$ cat config.mk
export PLATFORM = ihp-sg13g2
export DESIGN_NAME = fifo_burst_reader
export DESIGN_NICKNAME = d
export VERILOG_FILES = /design/src/rtl/fifo_burst_reader.sv
export SDC_FILE = /design/constraint.sdc
export NUM_CORES = 1
export LEC_CHECK = 0
export ABC_AREA = 1
export CORE_ASPECT_RATIO = 0.5
export CORE_UTILIZATION = 61
export DETAILED_ROUTE_END_ITERATION = 8
export DONT_BUFFER_PORTS = 1
export PLACE_DENSITY = 0.81
export SYNTH_ARGS = -nofsm -noshare
export SYNTH_HDL_FRONTEND = slang
export SYNTH_SLANG_ARGS = --single-unit
$ cat constraint.sdc
create_clock -name clk -period 1.9 [get_ports clk]
set_clock_uncertainty 0.1 [all_clocks]
set_input_delay 0.38 -clock clk [delete_from_list [all_inputs] [get_ports clk]]
set_output_delay 0.38 -clock clk [all_outputs]
set_load 0.01 [all_outputs]
$ cat src/rtl/fifo_burst_reader.sv
// rtl/fifo_burst_reader.sv - pops FIFO words into a two-entry skid buffer and emits fixed-length packets
// with a registered valid/ready stream, a last-word tag and a completed-packet counter.
module fifo_burst_reader #(
  parameter int WIDTH = 24,
  parameter int BURST = 16,
  parameter int CNT_W = 16
) (
  input  logic             clk,
  input  logic             rst_n,
  input  logic             enable,
  input  logic [WIDTH-1:0] fifo_dout,
  input  logic             fifo_empty,
  output logic             fifo_rd_en,
  output logic [WIDTH-1:0] m_data,
  output logic             m_valid,
  input  logic             m_ready,
  output logic             m_last,
  output logic [CNT_W-1:0] pkt_cnt,
  output logic             busy
);

  localparam int IDX_W = $clog2(BURST);
  localparam logic [IDX_W-1:0] IDX_LAST = IDX_W'(BURST - 1);

  typedef enum logic [1:0] {
    IDLE  = 2'd0,
    RUN   = 2'd1,
    DRAIN = 2'd2
  } state_t;

  state_t           state_q, state_d;
  logic [IDX_W-1:0] idx_q, idx_d;
  logic [1:0]       occ_q, occ_d;
  logic [WIDTH-1:0] data0_q, data0_d, data1_q, data1_d;
  logic             last0_q, last0_d, last1_q, last1_d;
  logic [CNT_W-1:0] pkt_q, pkt_d;

  logic push;
  logic pop;
  logic push_last;

  assign push      = (state_q == RUN) & ~fifo_empty & (occ_q != 2'd2);
  assign pop       = (occ_q != 2'd0) & m_ready;
  assign push_last = (idx_q == IDX_LAST);

  assign fifo_rd_en = push;
  assign m_valid    = (occ_q != 2'd0);
  assign m_data     = data0_q;
  assign m_last     = last0_q & m_valid;
  assign pkt_cnt    = pkt_q;
  assign busy       = (state_q != IDLE);

  always_comb begin
    idx_d = idx_q;
    if (push) begin
      idx_d = push_last ? '0 : idx_q + IDX_W'(1);
    end
  end

  // Leaving RUN looks at the post-edge index so the cycle after the last word
  // of a packet is already outside RUN and cannot start another packet.
  always_comb begin
    state_d = state_q;
    case (state_q)
      IDLE:    if (enable) state_d = RUN;
      RUN:     if (!enable && idx_d == '0) state_d = DRAIN;
      DRAIN: begin
        if (enable) begin
          state_d = RUN;
        end else if (occ_q == 2'd0) begin
          state_d = IDLE;
        end
      end
      default: state_d = IDLE;
    endcase
  end

  // Entry 0 is always the head; entry 1 only holds data when occupancy is 2.
  always_comb begin
    occ_d   = occ_q;
    data0_d = data0_q;
    data1_d = data1_q;
    last0_d = last0_q;
    last1_d = last1_q;
    case ({push, pop})
      2'b10: begin
        if (occ_q == 2'd0) begin
          data0_d = fifo_dout;
          last0_d = push_last;
        end else begin
          data1_d = fifo_dout;
          last1_d = push_last;
        end
        occ_d = occ_q + 2'd1;
      end
      2'b01: begin
        data0_d = data1_q;
        last0_d = last1_q;
        occ_d   = occ_q - 2'd1;
      end
      2'b11: begin
        if (occ_q == 2'd1) begin
          data0_d = fifo_dout;
          last0_d = push_last;
        end else begin
          data0_d = data1_q;
          last0_d = last1_q;
          data1_d = fifo_dout;
          last1_d = push_last;
        end
      end
      default: begin
      end
    endcase
  end

  always_comb begin
    pkt_d = pkt_q;
    if (pop && last0_q) begin
      pkt_d = pkt_q + CNT_W'(1);
    end
  end

  always_ff @(posedge clk or negedge rst_n) begin
    if (!rst_n) begin
      state_q <= IDLE;
      idx_q   <= '0;
      occ_q   <= 2'd0;
      data0_q <= '0;
      data1_q <= '0;
      last0_q <= 1'b0;
      last1_q <= 1'b0;
      pkt_q   <= '0;
    end else begin
      state_q <= state_d;
      idx_q   <= idx_d;
      occ_q   <= occ_d;
      data0_q <= data0_d;
      data1_q <= data1_d;
      last0_q <= last0_d;
      last1_q <= last1_d;
      pkt_q   <= pkt_d;
    end
  end

endmodule

$ cat ihp-sg13g2_excerpts/config.mk
# Some lines of ihp-sg13g2/config.mk
# The design's config.mk overrides what is set with ?=.
export DONT_USE_CELLS += \
sg13g2_lgcp_1 \
sg13g2_sighold \
sg13g2_slgcp_1 \
sg13g2_dfrbp_2
export IO_PLACER_V ?= Metal2
export IO_PLACER_H ?= Metal3
export MIN_ROUTING_LAYER    ?= Metal2
export MAX_ROUTING_LAYER    ?= Metal5
$ cat ihp-sg13g2_excerpts/tech.lef
# Some lines of ihp-sg13g2/lef/sg13g2_tech.lef
LAYER Metal2
  TYPE ROUTING ;
  DIRECTION VERTICAL ;
  PITCH 0.48 ;
  WIDTH 0.20 ;
END Metal2
LAYER Metal3
  TYPE ROUTING ;
  DIRECTION HORIZONTAL ;
  PITCH 0.42 ;
  WIDTH 0.20 ;
END Metal3
LAYER Metal4
  TYPE ROUTING ;
  DIRECTION VERTICAL ;
  PITCH 0.48 ;
  WIDTH 0.20 ;
END Metal4
LAYER Metal5
  TYPE ROUTING ;
  DIRECTION HORIZONTAL ;
  PITCH 0.42 ;
  WIDTH 0.20 ;
END Metal5
# Some lines of ihp-sg13g2/lef/sg13g2_stdcell.lef
SITE CoreSite
  CLASS CORE ;
  SIZE 0.48 BY 3.78 ;
END CoreSite
$ cat ihp-sg13g2_excerpts/setRC.tcl
# Some lines of ihp-sg13g2/setRC.tcl
# Resistance in kohm and capacitance in pF, per um of wire. Final timing uses extracted values instead.
set_layer_rc -layer Metal2 -resistance 2.53519E-03 -capacitance 1.69121E-04
set_layer_rc -layer Metal3 -resistance 1.54329E-03 -capacitance 1.82832E-04
set_layer_rc -layer Metal4 -resistance 6.31424E-04 -capacitance 1.66454E-04
set_layer_rc -layer Metal5 -resistance 6.84051E-04 -capacitance 8.57431E-05
set_wire_rc -signal -resistance 2.07259E-03 -capacitance 1.73072E-04
set_wire_rc -clock -resistance 2.48603E-03 -capacitance 1.44812E-04
$ cat ihp-sg13g2_excerpts/cells.lib
/* Parts of the Liberty data used for synthesis and timing (excerpt, values as in the source). It
   holds, for a selection of cell families, the type with the most total area after synthesis (run
   1). Some cells of the worst setup path after synthesis (run 1) are included. Delay tables are
   given for some arcs of that path. Of an arc's conditions, only those that set its delay on the
   path are kept. Everything else is left out. */
/* ihp-sg13g2/lib/sg13g2_stdcell_typ_1p20V_25C.lib */
library (sg13g2_stdcell_typ_1p20V_25C) {
  delay_model : table_lookup;
  capacitive_load_unit (1,pf);
  leakage_power_unit : "1pW";
  time_unit : "1ns";
  voltage_unit : "1V";
  nom_temperature : 25;
  nom_voltage : 1.2;
  operating_conditions (sg13g2_stdcell_typ_1p20V_25C) {
    process : 1;
    temperature : 25;
    voltage : 1.2;
  }
  lu_table_template (TIMING_DELAY_7x7ds1) {
    variable_1 : input_net_transition;
    variable_2 : total_output_net_capacitance;
  }
  cell (sg13g2_a21oi_1) {
    area : 9.072;
    cell_leakage_power : 114.477;
    pin (Y) {
      direction : "output";
      function : "!((A1*A2)+B1)";
    }
    pin (A1) {
      direction : "input";
      capacitance : 0.00301392;
    }
    pin (A2) {
      direction : "input";
      capacitance : 0.00304949;
    }
    pin (B1) {
      direction : "input";
      capacitance : 0.00287829;
    }
  }
  cell (sg13g2_dfrbpq_1) {
    area : 48.9888;
    cell_leakage_power : 510.516;
    pin (Q) {
      direction : "output";
      function : "IQ";
    }
    pin (CLK) {
      direction : "input";
      capacitance : 0.00276968;
    }
    pin (D) {
      direction : "input";
      capacitance : 0.00141962;
    }
    pin (RESET_B) {
      direction : "input";
      capacitance : 0.00508666;
    }
    ff (IQ,IQN) {
      clear : "RESET_B'";
      clocked_on : "CLK";
      next_state : "D";
    }
  }
  cell (sg13g2_inv_1) {
    area : 5.4432;
    cell_leakage_power : 63.0032;
    pin (Y) {
      direction : "output";
      function : "!(A)";
    }
    pin (A) {
      direction : "input";
      capacitance : 0.00286745;
    }
  }
  cell (sg13g2_mux2_1) {
    area : 18.144;
    cell_leakage_power : 246.339;
    pin (X) {
      direction : "output";
      function : "(!S*A0)+(S*A1)";
    }
    pin (A0) {
      direction : "input";
      capacitance : 0.00278055;
    }
    pin (A1) {
      direction : "input";
      capacitance : 0.00288461;
    }
    pin (S) {
      direction : "input";
      capacitance : 0.00505031;
    }
  }
  cell (sg13g2_nand2_1) {
    area : 7.2576;
    cell_leakage_power : 81.2456;
    pin (Y) {
      direction : "output";
      function : "!(A*B)";
    }
    pin (A) {
      direction : "input";
      capacitance : 0.00288593;
    }
    pin (B) {
      direction : "input";
      capacitance : 0.00297812;
    }
  }
  cell (sg13g2_nand4_1) {
    area : 10.8864;
    pin (Y) {
      direction : "output";
      function : "!(A*B*C*D)";
      timing () {
        related_pin : "A";
        timing_sense : negative_unate;
        timing_type : combinational;
        cell_fall (TIMING_DELAY_7x7ds1) {
          index_1 ("0.0186, 0.0966, 0.174, 0.3294, 0.6408, 1.263, 2.5074");
          index_2 ("0.001, 0.0234, 0.039, 0.0648, 0.108, 0.18, 0.3");
          values ( \
            "0.0571422, 0.23621, 0.358715, 0.560983, 0.899797, 1.46363, 2.40448", \
            "0.0832838, 0.269501, 0.392465, 0.595222, 0.934148, 1.49842, 2.43911", \
            "0.101703, 0.302745, 0.426483, 0.629321, 0.968394, 1.53301, 2.47339", \
            "0.128065, 0.362824, 0.492718, 0.69756, 1.03638, 1.60097, 2.54196", \
            "0.166688, 0.458366, 0.607765, 0.829731, 1.17673, 1.74079, 2.68016", \
            "0.222943, 0.598115, 0.783269, 1.04512, 1.43144, 2.02012, 2.9652", \
            "0.306275, 0.798252, 1.03454, 1.36326, 1.83016, 2.50546, 3.51282" \
          );
        }
      }
    }
    pin (A) {
      direction : "input";
      capacitance : 0.00287103;
    }
    pin (B) {
      direction : "input";
      capacitance : 0.00301034;
    }
    pin (C) {
      direction : "input";
      capacitance : 0.00302907;
    }
    pin (D) {
      direction : "input";
      capacitance : 0.00299934;
    }
  }
  cell (sg13g2_nor3_2) {
    area : 16.3296;
    pin (Y) {
      direction : "output";
      function : "!(A+B+C)";
      timing () {
        related_pin : "A";
        timing_sense : negative_unate;
        timing_type : combinational;
        cell_rise (TIMING_DELAY_7x7ds1) {
          index_1 ("0.0186, 0.0966, 0.174, 0.3294, 0.6408, 1.263, 2.5074");
          index_2 ("0.001, 0.0468, 0.078, 0.1296, 0.216, 0.36, 0.6");
          values ( \
            "0.0698204, 0.274513, 0.411829, 0.638429, 1.01783, 1.65016, 2.70379", \
            "0.0948904, 0.301871, 0.439684, 0.66699, 1.04692, 1.67923, 2.73304", \
            "0.109775, 0.323608, 0.461461, 0.688967, 1.06903, 1.70201, 2.75691", \
            "0.128533, 0.362803, 0.502901, 0.731004, 1.11134, 1.74478, 2.79978", \
            "0.149125, 0.428172, 0.57874, 0.814054, 1.19694, 1.83053, 2.88534", \
            "0.168562, 0.527175, 0.698296, 0.957682, 1.35908, 2.00138, 3.05584", \
            "0.199321, 0.666973, 0.881741, 1.18385, 1.63132, 2.31513, 3.39595" \
          );
        }
      }
    }
    pin (A) {
      direction : "input";
      capacitance : 0.00575969;
    }
    pin (B) {
      direction : "input";
      capacitance : 0.0057518;
    }
    pin (C) {
      direction : "input";
      capacitance : 0.00557185;
    }
  }
  cell (sg13g2_xnor2_1) {
    area : 14.5152;
    pin (Y) {
      direction : "output";
      function : "!(A^B)";
      timing () {
        related_pin : "B";
        timing_sense : positive_unate;
        timing_type : combinational;
        when : "A";
        cell_fall (TIMING_DELAY_7x7ds1) {
          index_1 ("0.0186, 0.0966, 0.174, 0.3294, 0.6408, 1.263, 2.5074");
          index_2 ("0.001, 0.0234, 0.039, 0.0648, 0.108, 0.18, 0.3");
          values ( \
            "0.0719399, 0.16319, 0.226812, 0.332832, 0.510714, 0.807499, 1.30246", \
            "0.103958, 0.197621, 0.261463, 0.36738, 0.544958, 0.841922, 1.3369", \
            "0.124748, 0.219568, 0.283388, 0.389361, 0.566959, 0.863857, 1.35867", \
            "0.154555, 0.252014, 0.315671, 0.421833, 0.598694, 0.895938, 1.39053", \
            "0.19492, 0.296388, 0.360298, 0.466335, 0.643191, 0.939194, 1.43381", \
            "0.244924, 0.354675, 0.419307, 0.524735, 0.701758, 0.997893, 1.49123", \
            "0.304219, 0.432399, 0.497355, 0.60497, 0.782212, 1.07803, 1.5721" \
          );
        }
      }
    }
    pin (A) {
      direction : "input";
      capacitance : 0.00562179;
    }
    pin (B) {
      direction : "input";
      capacitance : 0.00508831;
    }
  }
}
# After elaboration in Yosys (flattened, before gate mapping)
# Cells that the tools add are included.
# classes
add_sub_neg	4
eq_ne	14
n_mux	20
n_bitwise	5
n_reduce_logical	14
# op_table
op	count
$mux W24	4
$pmux W24 S3	1
$pmux W24 S2	1
$add A16 B1 Y16 const B	1
$ne A2 B2 Y1 const B	5
$mux W2	4
$mux W4	2
$reduce_bool A2 Y1	4
$eq A2 B1 Y1 const B	3
$eq A2 B2 Y1 const B	3
$pmux W2 S3	1
$reduce_and A3 Y1	2
$add A4 B1 Y4 const B	1
$and A1 B1 Y1	4
$eq A4 B4 Y1 const B	1
$logic_not A2 Y1	2
$logic_not A4 Y1	1
$mux W1	4
$pmux W2 S2	1
$ne A3 B3 Y1 const B	1
$pmux W1 S3	1
$reduce_bool A3 Y1	1
$add A2 B1 Y2 const B	1
$logic_and A1 B1 Y1	2
6 further kinds	6
# word_totals
reg_bits	74
input_bits	29

# Logic depth before layout (Yosys ltp)
# Gate-level depths: netlist (run 1).
# depth
ltp_word	8
depth_mapped	11
ltp_nobuf	11

# Worst setup path before layout (run 1)
# Ideal clock, no wire load.
# synth_path
path_type	input-to-reg
startpoint	in m_ready
endpoint	reg pkt_q[14] (netlist: pkt_cnt[14])
setup_time_ps	123
arrival_time_ps	1510
required_time_ps	1677
setup_slack_ps	167
cell_stages	8
n_path_buf	0
path_cell_list	inv_2 > nor3_2 > nand3_1 > nor3_2 > nand4_1 > nor3_2 > nand3_1 > xnor2_1
# synth_between
elab_chain_cells	2
# synth_lines
element	line	text
start, declared	16	input logic m_ready,
$and A1 B1 Y1	43	assign pop = (occ_q != 2'd0) & m_ready;
$logic_and A1 B1 Y1	119	if (pop && last0_q) begin
end signal, assigned	142	pkt_q <= pkt_d;
end, declared	36	logic [CNT_W-1:0] pkt_q, pkt_d;
# Every way passes these cells.
# A chain may end at the register's enable or synchronous reset.

# Final worst setup path (run 1)
# layout_path
startpoint	reg pkt_q[0] (netlist: pkt_cnt[0])
endpoint	reg pkt_q[14] (netlist: pkt_cnt[14])
# layout_between
elab_chain_cells	1
# layout_lines
element	line	text
$add A16 B1 Y16	120	pkt_d = pkt_q + CNT_W'(1);
# Every way passes these cells.

# Use of the excerpt's cells after synthesis (run 1)
# synth_cells_by_type
cell	count	area_um2
dfrbpq_1	74	3625.2
mux2_1	18	326.6
a21oi_1	34	308.4
nand2_1	42	304.8
inv_1	54	293.9
xnor2_1	9	130.6
nor3_2	3	49.0
nand4_1	3	32.7
types not in the excerpt (11)	83	779.3
total	320	5850.5

# Worst setup path after synthesis (run 1), arc by arc
# Ideal clock, no wire load.
# synth_launch
path_type	input-to-reg
input_arrival_ns	0.3800
# synth_path_arcs
cell	arc	edge_in_out	input_transition_ns	load_cap_pF	cell_delay_ns
inv_2	A->Y	rise->fall	0.0000	0.0120	0.0247
nor3_2	A->Y	fall->rise	0.0211	0.0170	0.1420
nand3_1	A->Y	rise->fall	0.1441	0.0159	0.1851
nor3_2	C->Y	fall->rise	0.1656	0.0170	0.1619
nand4_1	A->Y	rise->fall	0.1582	0.0136	0.2095
nor3_2	C->Y	fall->rise	0.1961	0.0170	0.1689
nand3_1	A->Y	rise->fall	0.1625	0.0073	0.1293
xnor2_1	B->Y	fall->fall	0.1058	0.0014	0.1082
# synth_capture
arrival_time_ns	1.5097
required_time_ns	1.6766
setup_slack_ns	0.1669

==> impl_table.tex, run 1 <==
\begin{tabular}{lr}
\hline
Metric & Value \\
\hline
\multicolumn{2}{l}{\textbf{Detailed routing}} \\
Initial detailed-routing violation count & 123 \\
Wire length on Metal2 & 5380 um \\
Metal3 Wirelength & 4450 um \\
Via count & 2,331 \\
ANT nets after route & 0 \\
WL final & 10,100 um \\
Number of iterations in the first detailed-routing pass & 4 \\
Avg Vias per Cell & 6.55 \\
WL per Instance & 28.3 um \\
DRC violations left & 0 \\
WL Metal4 & 255 um \\
\multicolumn{2}{l}{\textbf{Cells and area}} \\
Growth of design area from synthesis to finish & 8.99\% \\
Register area & 0.00363 sq mm \\
Commonest cells after routing, fill and taps aside & 74 x sg13g2\_dfrbpq\_1, 60 x sg13g2\_inv\_1, 42 x sg13g2\_nand2\_1, 34 x sg13g2\_a21oi\_1, 24 x sg13g2\_a22oi\_1 \\
Count of inserted antenna diode cells & 0 \\
Fraction of layout instances using a drive strength above 1 & 0.0730 \\
Commonest non-fill, non-tap cell in the layout & sg13g2\_dfrbpq\_1 \\
Multi-input gate area & 0.00183 sq mm \\
Fillers & 372 \\
Post-Route Utilization & 0.718 \\
Nets@finish & 381 \\
\multicolumn{2}{l}{\textbf{Power}} \\
Switching share of total power & 0.249 \\
Sw power & 1360 uW \\
Total power draw & 5480 uW \\
Worst IR drop on VDD & 6.41 mV \\
Internal Pwr Total & 4120 uW \\
Power density of the placed cells & 859 mW/mm\^{}2 \\
Sequential cell fraction of total power & 0.610 \\
Leakage & 0.202 uW \\
Clk pwr share & 0.191 \\
Combinational Power Share & 0.198 \\
\multicolumn{2}{l}{\textbf{Timing}} \\
Worst hold slack & 0.0562 ns \\
Max-slew headroom & 0.825 \\
Number of max-fanout violations in the final report & 1 \\
Max Slew Vio Count & 0 \\
Final Hold Violating Endpoints & 0 \\
Worst-Margin Slew & 0.438 ns \\
Worst Setup Slack, final & 0.199 ns \\
Unrepaired setup endpoints after global routing & no \\
Achievable clock frequency & 0.588 GHz \\
Part of the cycle the worst path needs & 0.895 \\
Minimum period implied by the final worst setup slack & 1.70 ns \\
Sum of negative setup slack & 0 ns \\
Setup violation total in the final timing report & 0 \\
\multicolumn{2}{l}{\textbf{Floorplanning}} \\
DIE AREA & 0.0181 sq mm \\
Cell row count & 17 \\
Count of boundary I/O pins & 73 \\
CORE AREA & 0.00888 sq mm \\
Effective utilization at floorplan & 0.659 \\
Die Y-Extent & 104 um \\
Horiz. Die Dim & 174 um \\
Tapcells inserted & 0 \\
\multicolumn{2}{l}{\textbf{Min path}} \\
Path category of the worst min-delay check & input pin to async pin \\
\multicolumn{2}{l}{\textbf{GRT}} \\
Total gr overflow & 0 \\
Number of antenna violations at the first check in global routing & 0 \\
Overall track demand over capacity in global routing & 0.0791 \\
Pin count of the biggest net entering global routing & 75 \\
Wire length of the first global-routing pass & 16,200 um \\
Vias in the first global route & 2,378 \\
\multicolumn{2}{l}{\textbf{Clock tree}} \\
Clock buffer count from CTS & 17 \\
Clk root buf & sg13g2\_buf\_4 \\
TritonCTS clock tree & done \\
Number of sinks on the clock net & 74 \\
PostCTS Resize Cnt & 0 \\
Worst-path clk slew & 0.03 ns \\
Postcts setup bufs & 0 \\
Hold-fix buffers, CTS & 0 \\
H-tree levels & 4 \\
Max Root-Sink Buffers & 2 \\
Worst skew pair latency & 0.32 ns \\
\multicolumn{2}{l}{\textbf{Critical path}} \\
Cells traversed along the worst timing path & nand2\_1 -> nor3\_1 -> nand3\_1 -> nor3\_2 -> nand4\_1 -> buf\_2 -> nor3\_2 -> nand3\_1 -> xnor2\_1 \\
Required time at the endpoint of the critical path & 2.00 ns \\
CP arrival & 1.81 ns \\
Startpoint Class & flip-flop \\
Critical path peak fanout & 5 \\
Delay of the slowest cell on the worst path & 0.24 ns \\
Path depth of the worst reg2reg path & 9 \\
Critical register-to-register path startpoint & pkt\_cnt[0] \\
Worst reg2reg setup slack & 0.20 ns \\
Terminus of the critical flop-to-flop path & pkt\_cnt[14] \\
Startpoint-to-endpoint class of the critical path & flip-flop to flip-flop \\
Critical-path cell with the highest stage delay & sg13g2\_dfrbpq\_1 \\
Kind of end point of the critical path & flip-flop \\
\multicolumn{2}{l}{\textbf{Synth}} \\
Synthesized flop and latch total & 74 \\
Synthesized area divided by synthesized cell count & 18.3 sq um \\
Synthesized Nets & 349 \\
Library cells used by synthesis & 19 \\
Mapped cell area & 0.00585 sq mm \\
Sequential area share after synthesis & 0.620 \\
Number of warnings printed during yosys synthesis & 1 \\
Gate count after technology mapping & 320 \\
\multicolumn{2}{l}{\textbf{Place}} \\
Number of buffers inserted by port buffering & 0 \\
Worst slack at placement & 0.183 ns \\
DP HPWL & 7330 um \\
Placer congestion estimate & 0.517 \\
\multicolumn{2}{l}{\textbf{Run status}} \\
Outcome & finished, violations left \\
Failing checks & max-fanout violations \\
\multicolumn{2}{l}{\textbf{Flow run}} \\
Count of maximum capacitance violations & 0 \\
\hline
\end{tabular}
layer usage:
| layer | up-vias | global-route usage | part of all wire |
|---|---|---|---|
| Metal1 | 1174 | - | - |
| Metal2 | 1109 | 0.207 | 0.53 |
| Metal3 | 48 | 0.121 | 0.44 |
| Metal4 | 0 | 0.000776 | 0.025 |
| Metal5 | - | 0 | 0 |
flip-flops by register name (all words and copies together) (netlist names):
register,flops
state_q,2
data1_q,24
occ_q,2
m_data,24
last0_q,1
last1_q,1
idx_q,4
pkt_cnt,16
through the flow:
| stage | area, sq um | cells |
|---|---|---|
| after global placement | 5940 | 332 |
| after detailed placement | 5940 | 332 |
| after global routing | 6380 | 356 |
| final | 6380 | 356 |
| after floorplan | 5850 | 320 |
| after CTS | 6370 | 355 |
final cells by class:
type                    instances  share of cell area
multi-input cells             178               0.287
repair buffers                 26              0.0307
inverters                      55              0.0472
flip-flops and latches         74               0.568
clock inverters                 6             0.00512
clock buffers                  17              0.0615
critical path, delay by kind of cell (launching register included):
family        cells  cell delay, ns
xor+xnor          1            0.11
simple gates      7            1.02
flops             1            0.24
buf+inv           1            0.11
worst max path at each step:
stage | depth (start not counted) | to | from
2_1_floorplan | 8 | pkt_cnt[14] | m_ready
3_3_place_gp | 8 | pkt_cnt[14] | m_ready
3_5_place_dp | 8 | pkt_cnt[14] | pkt_cnt[0]
4_1_cts | 8 | pkt_cnt[14] | pkt_cnt[0]
5_1_grt | 9 | pkt_cnt[14] | pkt_cnt[0]
6_report | 9 | pkt_cnt[14] | pkt_cnt[0]
power by group through the flow:
stage	Sequential, uW	Combinational [uW]	Clock, uW
3_3_place_gp	3350	989	0
5_1_grt	3400	1240	1130
4_1_cts	3360	1090	1070
3_5_place_dp	3380	1060	0
2_1_floorplan	3270	800	0
6_report	3340	1090	1050
cell families (layout without fill, tap and decap cells):
logic type	Yosys count	count (layout)	synth area share
and+or+nand+nor	75	75	0.106
DFF	74	74	0.620
AOI/OAI and AO/OA	72	72	0.119
buffers and inverters	68	104	0.0676
muxes	18	18	0.0558
xor gates and xnor gates	13	13	0.0323
synth_stat cells (all sizes together):
master / number / share of area
nand2b: 4 / 0.0062
xnor2: 9 / 0.022
nor3: 7 / 0.015
nand2: 42 / 0.052
xor2: 4 / 0.0099
dfrbpq: 74 / 0.62
inv: 55 / 0.051
a22oi: 24 / 0.045
mux2: 18 / 0.056
a21oi: 34 / 0.053
o21ai: 14 / 0.022
nand3: 4 / 0.0062
buf: 13 / 0.016
nand4: 3 / 0.0056
nor2: 9 / 0.012
nor2b: 6 / 0.0093
(Power assumes the default switching activity.)
==> run 2: changes to the inputs <==
--- a/config.mk
+++ b/config.mk
@@ -7,10 +7,11 @@
 export LEC_CHECK = 0
 export ABC_AREA = 1
 export CORE_ASPECT_RATIO = 0.5
-export CORE_UTILIZATION = 61
+export CORE_UTILIZATION = 62
+export CTS_BUF_LIST = sg13g2_buf_4 sg13g2_buf_8
 export DETAILED_ROUTE_END_ITERATION = 8
 export DONT_BUFFER_PORTS = 1
-export PLACE_DENSITY = 0.81
+export PLACE_DENSITY = 0.82
 export SYNTH_ARGS = -nofsm -noshare
 export SYNTH_HDL_FRONTEND = slang
 export SYNTH_SLANG_ARGS = --single-unit
==> impl_table.tex, run 2 (synthesis gave the netlist of run 1 again) <==
\begin{tabular}{lr}
\hline
Metric & Value \\
\hline
\multicolumn{2}{l}{\textbf{Cells and area}} \\
Commonest non-fill, non-tap cell in the layout & sg13g2\_dfrbpq\_1 \\
Fillers & 364 (-2.2\%) \\
Nets@finish & 381 (unchanged) \\
Growth of design area from synthesis to finish & 9.27\% \\
Commonest cells after routing, fill and taps aside & 74 x sg13g2\_dfrbpq\_1, 60 x sg13g2\_inv\_1, 42 x sg13g2\_nand2\_1, 34 x sg13g2\_a21oi\_1, 24 x sg13g2\_a22oi\_1 \\
Fraction of layout instances using a drive strength above 1 & 0.0730 (unchanged) \\
Count of inserted antenna diode cells & 0 (unchanged) \\
\multicolumn{2}{l}{\textbf{Power}} \\
Power density of the placed cells & 859 mW/mm\^{}2 (about the same) \\
Switching share of total power & 0.248 (-0.000351) \\
Sw power & 1360 uW (+0.15\%) \\
Clk pwr share & 0.191 (about the same) \\
Total power draw & 5500 uW (+0.29\%) \\
Internal Pwr Total & 4130 uW (+0.33\%) \\
Combinational Power Share & 0.200 (+0.002) \\
Worst IR drop on VDD & 11.2 mV (+75\%) \\
Sequential cell fraction of total power & 0.609 (about the same) \\
Leakage & 0.194 uW (-3.7\%) \\
\multicolumn{2}{l}{\textbf{Clock tree}} \\
Hold-fix buffers, CTS & 0 (unchanged) \\
Clock buffer count from CTS & 17 (unchanged) \\
Max Root-Sink Buffers & 2 (unchanged) \\
TritonCTS clock tree & done \\
Worst-path clk slew & 0.03 ns (about the same) \\
Number of sinks on the clock net & 74 (unchanged) \\
Clk root buf & sg13g2\_buf\_4 \\
H-tree levels & 4 (unchanged) \\
Worst skew pair latency & 0.33 ns (about the same) \\
\multicolumn{2}{l}{\textbf{Critical path}} \\
Required time at the endpoint of the critical path & 1.99 ns (about the same) \\
Critical path peak fanout & 8 (+3) \\
Startpoint Class & flip-flop \\
Startpoint-to-endpoint class of the critical path & flip-flop to flip-flop \\
Kind of end point of the critical path & flip-flop \\
CP arrival & 1.77 ns (-0.04 ns) \\
\multicolumn{2}{l}{\textbf{GRT}} \\
Pin count of the biggest net entering global routing & 75 (unchanged) \\
Overall track demand over capacity in global routing & 0.0815 (+0.00238) \\
Number of antenna violations at the first check in global routing & 0 (unchanged) \\
Metal2 Use GR & 0.214 (+0.00728) \\
Vias in the first global route & 2,395 (+0.71\%) \\
Total gr overflow & 0 (unchanged) \\
Wire length of the first global-routing pass & 16,400 um (+0.89\%) \\
GRT Max-Usage Layer & Metal2 \\
GR Util Metal4 & 0 (-0.000776) \\
Metal3 capacity usage during global routing & 0.122 (+0.00110) \\
\multicolumn{2}{l}{\textbf{Timing}} \\
Sum of negative setup slack & 0 ns (unchanged) \\
Minimum period implied by the final worst setup slack & 1.69 ns (-0.0160 ns) \\
Unrepaired setup endpoints after global routing & no \\
Achievable clock frequency & 0.593 GHz (+0.95\%) \\
Final Hold Violating Endpoints & 0 (unchanged) \\
Number of max-fanout violations in the final report & 1 (unchanged) \\
Setup violation total in the final timing report & 0 (unchanged) \\
Max Slew Vio Count & 0 (unchanged) \\
Worst hold slack & 0.0502 ns (-0.00607 ns) \\
Part of the cycle the worst path needs & 0.887 (-0.00840) \\
Max-slew headroom & 0.822 (-0.00353) \\
Worst Setup Slack, final & 0.215 ns (+0.0160 ns) \\
Worst-Margin Slew & 0.446 ns (+0.00884 ns) \\
\multicolumn{2}{l}{\textbf{Floorplanning}} \\
Die Y-Extent & 104 um (-0.54\%) \\
Horiz. Die Dim & 172 um (-0.65\%) \\
CORE AREA & 0.00879 sq mm (-1.0\%) \\
Count of boundary I/O pins & 73 (unchanged) \\
Cell row count & 17 (unchanged) \\
DIE AREA & 0.0179 sq mm (-1.2\%) \\
Effective utilization at floorplan & 0.666 (+0.00693) \\
Tapcells inserted & 0 (unchanged) \\
\multicolumn{2}{l}{\textbf{Detailed routing}} \\
Number of iterations in the first detailed-routing pass & 4 (unchanged) \\
Via count & 2,321 (-0.43\%) \\
WL Metal4 & 225 um (-12\%) \\
Metal3 Wirelength & 4410 um (-0.88\%) \\
Avg Vias per Cell & 6.52 (-0.43\%) \\
WL final & 10,200 um (+0.62\%) \\
ANT nets after route & 0 (unchanged) \\
DRC violations left & 0 (unchanged) \\
WL per Instance & 28.5 um (+0.62\%) \\
Wire length on Metal2 & 5510 um (+2.5\%) \\
Initial detailed-routing violation count & 160 (+30\%) \\
\multicolumn{2}{l}{\textbf{Min path}} \\
Path category of the worst min-delay check & input pin to async pin \\
\multicolumn{2}{l}{\textbf{Place}} \\
Placer congestion estimate & 0.520 (+0.44\%) \\
Worst slack at placement & 0.118 ns (-0.0650 ns) \\
DP HPWL & 7400 um (+0.91\%) \\
Number of buffers inserted by port buffering & 0 (unchanged) \\
\multicolumn{2}{l}{\textbf{Flow run}} \\
Count of maximum capacitance violations & 0 (unchanged) \\
\multicolumn{2}{l}{\textbf{Run status}} \\
Outcome & finished, violations left \\
Failing checks & max-fanout violations \\
\hline
\end{tabular}
==> run 2: cell count changes in the layout (fill, tap and decap cells not counted) <==
cell           delta
sg13g2_buf_8      +1
sg13g2_nor2_2     +1
sg13g2_buf_1      +1
sg13g2_buf_2      -2
sg13g2_nor2_1     -1
==> run 2: area by class of cell <==
cell class,instances,area (sq um),area share
Sequential cell,74,3630,0.567
Multi-Input combinational cell,178,1830,0.287
Clock buffer,17,392,0.0613
Inverter,55,301,0.0471
Timing Repair Buffer,26,209,0.0326
Clock inverter,6,32.7,0.00511
==> run 2: layer usage <==
metal | vias to the layer above | share of wire
Metal3 | 45 | 0.43
Metal4 | 0 | 0.022
Metal1 | 1179 | -
Metal2 | 1097 | 0.54
Metal5 | - | 0
==> run 2: what timing repair did <==
item	CTS	global route
gates resized for setup	0	1
endpoints found under the setup margin	0	8
setup buffers	0	1
==> run 2: through the flow <==
| step | instances | utilization | cell area, sq um |
|---|---|---|---|
| 5_1_grt | 356 | 0.727 | 6390 |
| 3_3_place_gp | 332 | 0.678 | 5960 |
| 2_1_floorplan | 320 | - | 5850 |
| 3_5_place_dp | 332 | 0.678 | 5960 |
| 6_report | 356 | 0.727 | 6390 |
| 4_1_cts | 355 | 0.726 | 6380 |
==> run 2: critical path, cell delays in order, from the launching register on <==
cell and delay [ns]:
sg13g2_dfrbpq_1 0.18, sg13g2_inv_1 0.06, sg13g2_nand2_1 0.10, sg13g2_nor2_2 0.11
sg13g2_inv_1 0.09, sg13g2_nor2_1 0.12, sg13g2_nand2_1 0.07, sg13g2_nand2_1 0.15
sg13g2_buf_2 0.15, sg13g2_buf_1 0.17, sg13g2_a21oi_1 0.13, sg13g2_a22oi_1 0.11
==> run 2: power groups by stage <==
stage | Sequential [uW] | Combinational [uW] | Clock (uW)
final | 3340 | 1100 | 1050
after global routing | 3410 | 1240 | 1130
after CTS | 3360 | 1090 | 1060
after detailed placement | 3380 | 1070 | 0
after global placement | 3350 | 1000 | 0
after floorplan | 3270 | 800 | 0
==> run 2: final timing paths <==
check	end	cells past startpoint	slack, ns	from
min reg2reg	data1_q[18]	2	0.19	data1_q[18]
min	idx_q[2]	0	0.05	rst_n
min in group clk	data1_q[18]	2	0.07	fifo_dout[18]
max	m_data[10]	11	0.21	state_q[1]
max in group asynchronous	m_data[14]	0	1.60	rst_n
max reg2reg	m_data[10]	11	0.21	state_q[1]
==> run 3: changes to the inputs <==
--- a/config.mk
+++ b/config.mk
@@ -5,8 +5,7 @@
 export SDC_FILE = /design/constraint.sdc
 export NUM_CORES = 1
 export LEC_CHECK = 0
-export ABC_AREA = 1
-export CORE_ASPECT_RATIO = 0.5
+export CORE_ASPECT_RATIO = 1.25
 export CORE_UTILIZATION = 62
 export CTS_BUF_LIST = sg13g2_buf_4 sg13g2_buf_8
 export DETAILED_ROUTE_END_ITERATION = 8
==> impl_table.tex, run 3 <==
\begin{tabular}{lr}
\hline
Metric & Value \\
\hline
\multicolumn{2}{l}{\textbf{Clock tree}} \\
Postcts setup bufs & 0 (unchanged) \\
H-tree levels & 4 (unchanged) \\
Clk root buf & sg13g2\_buf\_4 \\
Hold-fix buffers, CTS & 0 (unchanged) \\
Number of sinks on the clock net & 74 (unchanged) \\
Max Root-Sink Buffers & 2 (unchanged) \\
Worst-path clk slew & 0.03 ns (about the same) \\
TritonCTS clock tree & done \\
PostCTS Resize Cnt & 0 (unchanged) \\
Worst skew pair latency & 0.34 ns (about the same) \\
Clock buffer count from CTS & 17 (unchanged) \\
\multicolumn{2}{l}{\textbf{Timing}} \\
Sum of negative setup slack & 0 ns (unchanged) \\
Minimum period implied by the final worst setup slack & 1.69 ns (+0.00207 ns) \\
Max-slew headroom & 0.854 (+0.0325) \\
Number of max-fanout violations in the final report & 1 (unchanged) \\
Setup violation total in the final timing report & 0 (unchanged) \\
Part of the cycle the worst path needs & 0.888 (+0.00109) \\
Unrepaired setup endpoints after global routing & no \\
Max Slew Vio Count & 0 (unchanged) \\
Achievable clock frequency & 0.593 GHz (-0.12\%) \\
Worst-Margin Slew & 0.365 ns (-0.0815 ns) \\
Final Hold Violating Endpoints & 0 (unchanged) \\
\multicolumn{2}{l}{\textbf{Synth}} \\
Synthesized Nets & 320 (-8.3\%) \\
Biggest area consumer among synthesized cells & sg13g2\_dfrbpq\_1 \\
Synthesized area divided by synthesized cell count & 20.2 sq um (+11\%) \\
Ranking of synthesized cells by instance count & 74 x sg13g2\_dfrbpq\_1, 29 x sg13g2\_a21oi\_1, 28 x sg13g2\_inv\_1, 28 x sg13g2\_o21ai\_1 \\
Synthesized flop and latch total & 74 (unchanged) \\
Gate count after technology mapping & 291 (-9.1\%) \\
Mapped cell area & 0.00589 sq mm (+0.68\%) \\
Ys flop type & sg13g2\_dfrbpq\_1 \\
Most used standard cell by instance count after synthesis & sg13g2\_dfrbpq\_1 \\
Main area contributors after synthesis & sg13g2\_dfrbpq\_1 62\%, sg13g2\_mux2\_1 7.7\%, sg13g2\_a22oi\_1 4.6\% \\
Number of warnings printed during yosys synthesis & 1 (unchanged) \\
Post-synth top area share & 0.615 (-0.00419) \\
Library cells used by synthesis & 24 (+5) \\
Sequential area share after synthesis & 0.615 (-0.00419) \\
\multicolumn{2}{l}{\textbf{Floorplanning}} \\
Horiz. Die Dim & 122 um (-29\%) \\
DIE AREA & 0.0176 sq mm (-1.6\%) \\
Effective utilization at floorplan & 0.641 (-0.0249) \\
Tapcells inserted & 0 (unchanged) \\
CORE AREA & 0.00920 sq mm (+4.6\%) \\
Die Y-Extent & 144 um (+39\%) \\
Count of boundary I/O pins & 73 (unchanged) \\
Cell row count & 28 (+11) \\
\multicolumn{2}{l}{\textbf{Cells and area}} \\
Commonest cells after routing, fill and taps aside & 74 x sg13g2\_dfrbpq\_1, 34 x sg13g2\_inv\_1, 29 x sg13g2\_a21oi\_1, 28 x sg13g2\_o21ai\_1 \\
Growth of design area from synthesis to finish & 8.50\% \\
Nets@finish & 350 (-8.1\%) \\
Post-Route Utilization & 0.695 (-0.0322) \\
Count of inserted antenna diode cells & 0 (unchanged) \\
Fraction of layout instances using a drive strength above 1 & 0.0800 (+0.00697) \\
Commonest non-fill, non-tap cell in the layout & sg13g2\_dfrbpq\_1 \\
Fillers & 387 (+6.3\%) \\
\multicolumn{2}{l}{\textbf{Critical path}} \\
Critical-path cell with the highest stage delay & sg13g2\_o21ai\_1 \\
CP arrival & 1.79 ns (+0.02 ns) \\
Startpoint Class & flip-flop \\
Path depth of the worst reg2reg path & 6 (-5) \\
Delay of the slowest cell on the worst path & 0.34 ns (+0.16 ns) \\
Worst reg2reg setup slack & 0.21 ns (about the same) \\
Critical path peak fanout & 8 (unchanged) \\
Critical register-to-register path startpoint & occ\_q[0] \\
Kind of end point of the critical path & flip-flop \\
Startpoint-to-endpoint class of the critical path & flip-flop to flip-flop \\
Required time at the endpoint of the critical path & 2.00 ns (about the same) \\
Cells traversed along the worst timing path & o21ai\_1 -> buf\_1 -> buf\_1 -> buf\_1 -> o21ai\_1 -> a22oi\_1 \\
Most common cell type on the critical path & sg13g2\_buf\_1 \\
Terminus of the critical flop-to-flop path & m\_data[9] \\
\multicolumn{2}{l}{\textbf{GRT}} \\
Vias in the first global route & 2,266 (-5.4\%) \\
Overall track demand over capacity in global routing & 0.0803 (-0.00121) \\
Number of antenna violations at the first check in global routing & 0 (unchanged) \\
Wire length of the first global-routing pass & 15,200 um (-7.3\%) \\
Pin count of the biggest net entering global routing & 75 (unchanged) \\
Total gr overflow & 0 (unchanged) \\
\multicolumn{2}{l}{\textbf{Power}} \\
Leakage & 0.222 uW (+14\%) \\
Worst IR drop on VDD & 8.35 mV (-26\%) \\
Power density of the placed cells & 846 mW/mm\^{}2 (-1.5\%) \\
\multicolumn{2}{l}{\textbf{Run status}} \\
Failing checks & max-fanout violations \\
Outcome & finished, violations left \\
\multicolumn{2}{l}{\textbf{Detailed routing}} \\
Metal3 Wirelength & 3980 um (-9.8\%) \\
Wire length on Metal2 & 5500 um (-0.20\%) \\
WL final & 9700 um (-4.5\%) \\
Initial detailed-routing violation count & 115 (-28\%) \\
WL per Instance & 29.8 um (+4.6\%) \\
WL Metal4 & 197 um (-12\%) \\
Avg Vias per Cell & 6.90 (+5.8\%) \\
DRC violations left & 0 (unchanged) \\
Number of iterations in the first detailed-routing pass & 4 (unchanged) \\
Highest routed metal layer & Metal5 \\
ANT nets after route & 0 (unchanged) \\
Via count & 2,242 (-3.4\%) \\
\multicolumn{2}{l}{\textbf{Place}} \\
DP HPWL & 7120 um (-3.7\%) \\
Placer congestion estimate & 0.472 (-9.3\%) \\
Number of buffers inserted by port buffering & 0 (unchanged) \\
\multicolumn{2}{l}{\textbf{Min path}} \\
Path category of the worst min-delay check & input pin to async pin \\
\multicolumn{2}{l}{\textbf{Flow run}} \\
Count of maximum capacitance violations & 0 (unchanged) \\
\hline
\end{tabular}
-- run 3: cell count changes after synthesis, moves of 5 or more --
cell            delta
sg13g2_a21oi_1     -5
sg13g2_inv_1      -26
sg13g2_mux2_1      +7
sg13g2_nand2_1    -34
sg13g2_o21ai_1    +14
sg13g2_xnor2_1     +6
-- run 3: worst max-delay path: cells and delay by family, from the launching register on --
kind	cells	cell delay, ns
compound gates	3	0.53
flops	1	0.24
buf+inv	3	0.68
-- run 3: layer usage --
metal	GRT usage	vias up
Metal5	0	-
Metal4	0	4
Metal3	0.118	55
Metal2	0.214	1038
Metal1	-	1145
-- run 3: area by class of cell --
| class | count | area (sq um) | area share |
|---|---|---|---|
| multi-input combinational | 174 | 1990 | 0.311 |
| timing repair buffer | 26 | 200 | 0.0312 |
| sequential | 74 | 3630 | 0.567 |
| clock buffer | 17 | 392 | 0.0613 |
| clock inverter | 6 | 32.7 | 0.00511 |
| inverter | 28 | 152 | 0.0238 |
-- run 3: stage by stage --
stage	instance area (sq um)	setup slack, ns	instances	hold WS (ns)	power, uW
after floorplan	5890	0.412	291	0.164	4050
after global placement	5970	0.302	302	0.176	4320
after detailed placement	5970	0.223	302	0.188	4390
after CTS	6390	0.210	325	0.0229	5440
after global routing	6390	0.0730	325	0.0125	5680
final	6390	0.213	325	0.0358	5410
-- run 3: cell families (layout without fill, tap and decap cells) --
group	Yosys count	after routing	share of synthesized area
AOI/OAI and AO/OA	82	82	0.134
buffers and inverters	43	77	0.0468
DFF	74	74	0.615
xor gates and xnor gates	20	20	0.0493
and+or+nand+nor	47	47	0.0776
muxes	25	25	0.0770
-- run 3: worst max-delay path by stage --
| stage | from | end | slack (ns) | cells after the start |
|---|---|---|---|---|
| 4_1_cts | occ_q[0] | m_data[7] | 0.21 | 6 |
| 6_report | occ_q[0] | m_data[9] | 0.21 | 6 |
| 3_3_place_gp | occ_q[0] | m_data[5] | 0.30 | 6 |
| 2_1_floorplan | m_ready | pkt_cnt[15] | 0.41 | 6 |
| 3_5_place_dp | occ_q[0] | m_data[9] | 0.22 | 6 |
| 5_1_grt | occ_q[0] | m_data[7] | 0.07 | 6 |
-- run 3: report_power, final --
part | switching, uW | internal, uW
combinational | 579 | 480
sequential | 333 | 2970
clock | 401 | 644
